## src/rtl/id_ex_stage.sv

```systemverilog
// ID/EX pipeline register with operand forwarding and load-use hazard detection.
// Latency: one cycle from decode inputs to every registered output; stall is combinational.
// Backpressure: stall asks fetch/decode to hold for one cycle while a bubble is inserted.
//
// Ports:
//   clk, reset                    clock, asynchronous active-high reset
//   valid_in, flush               decoded instruction present, branch/jump squash
//   rs_in, rt_in, rd_in, imm_in   instruction fields from decode
//   ctrl_in                       {reg_write, mem_read, mem_write, mem_to_reg, alu_src, reg_dst, alu_op[2:0]}
//   read_data1, read_data2        register-file values for rs_in / rt_in
//   exm_*, wb_*                   EX/MEM and WB forwarding sources
//   stall                         load-use hold request (combinational)
//   valid_out, ctrl_out           latched valid and control bundle
//   rs_value, rt_value, imm_ext   forwarded operands and sign-extended immediate
//   rs_out, rt_out, dest_out      latched register numbers and selected destination
module id_ex_stage #(
    parameter int registers_width = 32,
    parameter int memory_depth    = 32,
    localparam int AW             = $clog2(memory_depth)
) (
    input  logic                       clk,
    input  logic                       reset,
    input  logic                       valid_in,
    input  logic                       flush,
    input  logic [AW-1:0]              rs_in,
    input  logic [AW-1:0]              rt_in,
    input  logic [AW-1:0]              rd_in,
    input  logic [15:0]                imm_in,
    input  logic [8:0]                 ctrl_in,
    input  logic [registers_width-1:0] read_data1,
    input  logic [registers_width-1:0] read_data2,
    input  logic                       exm_reg_write,
    input  logic [AW-1:0]              exm_rd,
    input  logic [registers_width-1:0] exm_result,
    input  logic                       wb_reg_write,
    input  logic [AW-1:0]              wb_rd,
    input  logic [registers_width-1:0] wb_data,
    output logic                       stall,
    output logic                       valid_out,
    output logic [registers_width-1:0] rs_value,
    output logic [registers_width-1:0] rt_value,
    output logic [registers_width-1:0] imm_ext,
    output logic [AW-1:0]              rs_out,
    output logic [AW-1:0]              rt_out,
    output logic [AW-1:0]              dest_out,
    output logic [8:0]                 ctrl_out
);

    // Control bundle bit positions
    localparam int REG_WRITE = 8;
    localparam int MEM_READ  = 7;
    localparam int REG_DST   = 3;

    logic [registers_width-1:0] rs_fwd;
    logic [registers_width-1:0] rt_fwd;
    logic [registers_width-1:0] imm_sext;
    logic [AW-1:0]              dest_sel;
    logic                       bubble;

    // Load in EX whose destination is read by the instruction now in decode:
    // the loaded value is not available for forwarding until next cycle.
    always_comb begin
        stall = valid_out && ctrl_out[MEM_READ] && (dest_out != '0) && valid_in &&
                ((dest_out == rs_in) || (dest_out == rt_in));
    end

    // EX/MEM is the younger producer, so it wins over WB. Register 0 is
    // hard-wired and never forwarded.
    always_comb begin
        rs_fwd = read_data1;
        if (exm_reg_write && (exm_rd != '0) && (exm_rd == rs_in))
            rs_fwd = exm_result;
        else if (wb_reg_write && (wb_rd != '0) && (wb_rd == rs_in))
            rs_fwd = wb_data;

        rt_fwd = read_data2;
        if (exm_reg_write && (exm_rd != '0) && (exm_rd == rt_in))
            rt_fwd = exm_result;
        else if (wb_reg_write && (wb_rd != '0) && (wb_rd == rt_in))
            rt_fwd = wb_data;
    end

    // A non-writing instruction reports destination 0 so downstream hazard
    // and forwarding compares never match it.
    always_comb begin
        dest_sel = '0;
        if (ctrl_in[REG_WRITE])
            dest_sel = ctrl_in[REG_DST] ? rd_in : rt_in;
    end

    assign imm_sext = {{(registers_width-16){imm_in[15]}}, imm_in};
    assign bubble   = flush || stall || !valid_in;

    always_ff @(posedge clk or posedge reset) begin
        if (reset) begin
            valid_out <= 1'b0;
            ctrl_out  <= '0;
            dest_out  <= '0;
            rs_out    <= '0;
            rt_out    <= '0;
            rs_value  <= '0;
            rt_value  <= '0;
            imm_ext   <= '0;
        end else if (bubble) begin
            // Bubble kills only the fields that give the slot meaning;
            // operand data is left as-is.
            valid_out <= 1'b0;
            ctrl_out  <= '0;
            dest_out  <= '0;
        end else begin
            valid_out <= 1'b1;
            ctrl_out  <= ctrl_in;
            dest_out  <= dest_sel;
            rs_out    <= rs_in;
            rt_out    <= rt_in;
            rs_value  <= rs_fwd;
            rt_value  <= rt_fwd;
            imm_ext   <= imm_sext;
        end
    end

endmodule

```

## config.mk

```make
export PLATFORM = ihp-sg13g2
export DESIGN_NAME = id_ex_stage
export DESIGN_NICKNAME = d
export VERILOG_FILES = /design/src/rtl/id_ex_stage.sv
export SDC_FILE = /design/constraint.sdc
export NUM_CORES = 1
export LEC_CHECK = 0
export BUFFER_PORTS_ARGS = -buffer_cell sg13g2_buf_4
export CAP_MARGIN = 20
export CORE_AREA = 18 18 243 246
export DETAILED_ROUTE_END_ITERATION = 10
export DIE_AREA = 0 0 261 264
export HOLD_SLACK_MARGIN = 0.15
export SLEW_MARGIN = 20
export SYNTH_ARGS = -nofsm -noshare
export SYNTH_HDL_FRONTEND = slang
export SYNTH_SLANG_ARGS = --single-unit
```

## constraint.sdc

```tcl
create_clock -name clk -period 6.55 [get_ports clk]
set_clock_uncertainty 0.05 [all_clocks]
set_input_delay 0.3275 -clock clk [delete_from_list [all_inputs] [get_ports clk]]
set_output_delay 0.3275 -clock clk [all_outputs]
set_load 0.02 [all_outputs]
```

==> results.json <==
{
  "outcome": "finished with violations",
  "violations_in_the_final_reports": "fanout limit",
  "timing.max_cap.violations": 0,
  "timing.critical_path.slowest_cell_delay_ps": 360,
  "period_share_pct": 34.8,
  "post-layout-total-power_mw": 2.06,
  "rows": 60,
  "worstMarginPinSlew_ps": 905,
  "worst-endpoint-required_ps": 6680,
  "worstPathArrival_ps": 2410,
  "leakage_power_nw": 2210,
  "synth_sequential_area_ratio_pct": 41.0,
  "fanout_violations": 1,
  "cell_by_cell_trace_of_the_critical_path": "xor2_1 > nor3_1 > a22oi_1 > o21ai_1 > buf_1 > buf_1 > buf_1 > buf_1 > mux2_1",
  "routedLengthmetal2_um": 20600,
  "antenna_left": 0,
  "drt_pre_antenna_iters": 5,
  "final_layout_size_suffix_gt1_share_pct": 31.0,
  "clk_pin_slew_ps": 30,
  "critical_path.startpoint_type": "register",
  "cp_max_fo": 8,
  "nets": 1317,
  "mappedNetlistNets": 964,
  "clock-sinks": 105,
  "fp.dieArea_um2": 68900,
  "post-place-cells": 1092,
  "routabilityCongestion": 0.616,
  "grt_first_pass_wirelength_um": 60300,
  "io-pin-count": 306,
  "avgViaCountPerCell": 6.25,
  "slowest_stage": "sg13g2_o21ai_1",
  "multiInputGateArea_um2": 5750,
  "fillCellCount": 3256,
  "power_density_nw_per_um2": 115,
  "via_count": 7107,
  "dp_hpwl_um": 36000,
  "global_route.overflow_total": 0,
  "max-vdd-ir-drop_v": 0.00179,
  "antenna_violations_before_repair": 0,
  "final_common_cell": "sg13g2_buf_4",
  "hold_viol_final": 0,
  "cts_tree": "built",
  "syn2layout_area_growth_pct": 42.6,
  "maximum_operating_frequency_ghz": 0.439,
  "postSynthCellCount": 780,
  "route.metal3.wl_um": 20100,
  "fin_hold_ws_ps": 176,
  "post_layout_cell_count": 1138,
  "grt_max_degree": 17,
  "post_synth_instance_area_um2": 12500,
  "routed_wire_length_per_instance_um": 37.4,
  "area_of_the_core_um2": 50900,
  "synth_warnings": 1,
  "grt_setup_unrepaired": "false",
  "syn-mean-instance-area_um2": 16.1,
  "die_h_um": 264,
  "critPathTopFamily": "buffers and inverters",
  "timing.setup.tns_ps": 0,
  "ys_dominant_reg_cell": "sg13g2_dfrbpq_1",
  "drv_slew": 0,
  "ctsRootBufferMaster": "sg13g2_buf_8",
  "final_period_minus_worst_setup_slack_ps": 2280,
  "antenna_cells": 0,
  "finalSetupViolations": 0,
  "tritoncts.num_buffers": 17,
  "worst_setup_path_end_kind": "register",
  "drtIter0Drc": 479,
  "mostFrequentLayoutCells": "sg13g2_buf_4 (305), sg13g2_a22oi_1 (129), sg13g2_inv_1 (117)",
  "hold_class": "input pin to register",
  "drc_violations_left": 0,
  "total_area_of_sequential_cells_um2": 5140,
  "chipWidth_um": 261,
  "timing.critical_path.buf_inv": 4,
  "layout.core_utilization_pct": 35.1,
  "initial_utilization_pct": 24.6,
  "wirelength_um": 42600,
  "via_count_of_the_first_global_routing_pass": 7429,
  "maxSlewHeadroom_pct": 63.9,
  "worst_skew_pair.late_latency_ps": 300,
  "cts-htree-levels": 4,
  "path_class": "register to register",
  "synth.area.top_cells": "sg13g2_dfrbpq_1 (41%), sg13g2_mux2_1 (13%), sg13g2_a22oi_1 (11%)",
  "metal4_wirelength_um": 1890,
  "critical-path-top-cell-by-count": "sg13g2_buf_1",
  "netlist-cell-type-count": 25,
  "count_of_input_and_output_buffers": 305,
  "nWellTaps": 0,
  "synth-seq-cells": 105,
  "cts-root-to-sink-buffers": 2,
  "grt.total_usage_pct": 7.92,
  "synth_top_area_share_pct": 41.0,
  "synth_top_cell_by_area": "sg13g2_dfrbpq_1"
}
kinds of logic after synthesis:
group / Yosys count / synth area share (%)
buf+inv: 215 / 13.1
compound gates: 204 / 19.0
simple gates: 140 / 10.7
flops: 105 / 41.0
mux: 90 / 13.0
xor+xnor: 26 / 3.01
power breakdown:
group | switching, mW | total (mW) | internal [mW]
combinational | 0.232 | 0.477 | 0.245
sequential | 0.0387 | 1.01 | 0.969
clock | 0.199 | 0.570 | 0.369
sequential cells by signal, indices dropped and copies added, names as in the netlist:
| register | flops |
|---|---|
| ctrl_out | 9 |
| dest_out | 5 |
| imm_ext | 16 |
| rs_out | 5 |
| rs_value | 32 |
| rt_out | 5 |
| rt_value | 32 |
| valid_out | 1 |
metrics by stage:
stage | cell area (um2) | setup slack, ps
6_report | 17900 | 4270
3_5_place_dp | 16700 | 4080
2_1_floorplan | 12500 | 4160
5_1_grt | 17900 | 4060
3_3_place_gp | 16700 | 4140
4_1_cts | 17800 | 4230
path summary, 6_finish.rpt:
kind                                to  depth (start not counted)   startpoint  slack, ps
max                        imm_ext[11]                          9  dest_out[3]       4270
max reg2reg                imm_ext[11]                          9  dest_out[3]       4270
min reg2reg                 imm_ext[7]                          1   imm_ext[7]        270
max in group asynchronous   imm_ext[4]                          6        reset       5090
min                        imm_ext[11]                          2   imm_in[11]        180
min in group asynchronous  imm_ext[13]                          2        reset        360
worst reg2reg max path, stage by stage (launching register included):
cell,delay [ps]
sg13g2_dfrbpq_1,240
sg13g2_xor2_1,130
sg13g2_nor3_1,140
sg13g2_a22oi_1,120
sg13g2_o21ai_1,360
sg13g2_buf_1,270
sg13g2_buf_1,190
sg13g2_buf_1,220
sg13g2_buf_1,240
sg13g2_mux2_1,210
layout make-up:
| class | instances | share of cell area [%] |
|---|---|---|
| timing repair buffer | 439 | 31.3 |
| clock buffer | 17 | 4.19 |
| multi-input combinational | 460 | 32.1 |
| inverter | 110 | 3.35 |
| sequential | 105 | 28.8 |
| clock inverter | 7 | 0.213 |
synth_stat cells, types with 7 or more instances:
| cell type | n |
|---|---|
| sg13g2_nand2_1 | 36 |
| sg13g2_nor2_1 | 12 |
| sg13g2_buf_1 | 61 |
| sg13g2_mux2_1 | 90 |
| sg13g2_buf_8 | 13 |
| sg13g2_xor2_1 | 20 |
| sg13g2_nor4_1 | 66 |
| sg13g2_a21o_1 | 35 |
| sg13g2_a21o_2 | 29 |
| sg13g2_nor3_1 | 7 |
| sg13g2_buf_2 | 28 |
| sg13g2_a22oi_1 | 129 |
| sg13g2_inv_1 | 110 |
| sg13g2_dfrbpq_1 | 105 |
| sg13g2_and2_1 | 9 |
routing by layer:
layer | track usage (%) | part of all wire (%)
Metal5 | 0 | 0.035
Metal4 | 0.458 | 4.4
Metal3 | 13.3 | 47
Metal2 | 18.5 | 48
timing repair:
item                      in CTS  in global routing
setup buffers                  0                  0
gates resized for setup        0                  0
hold endpoints to repair      15                  7
hold buffers                  15                  7
No activity file was read; power rests on OpenSTA's default activity.
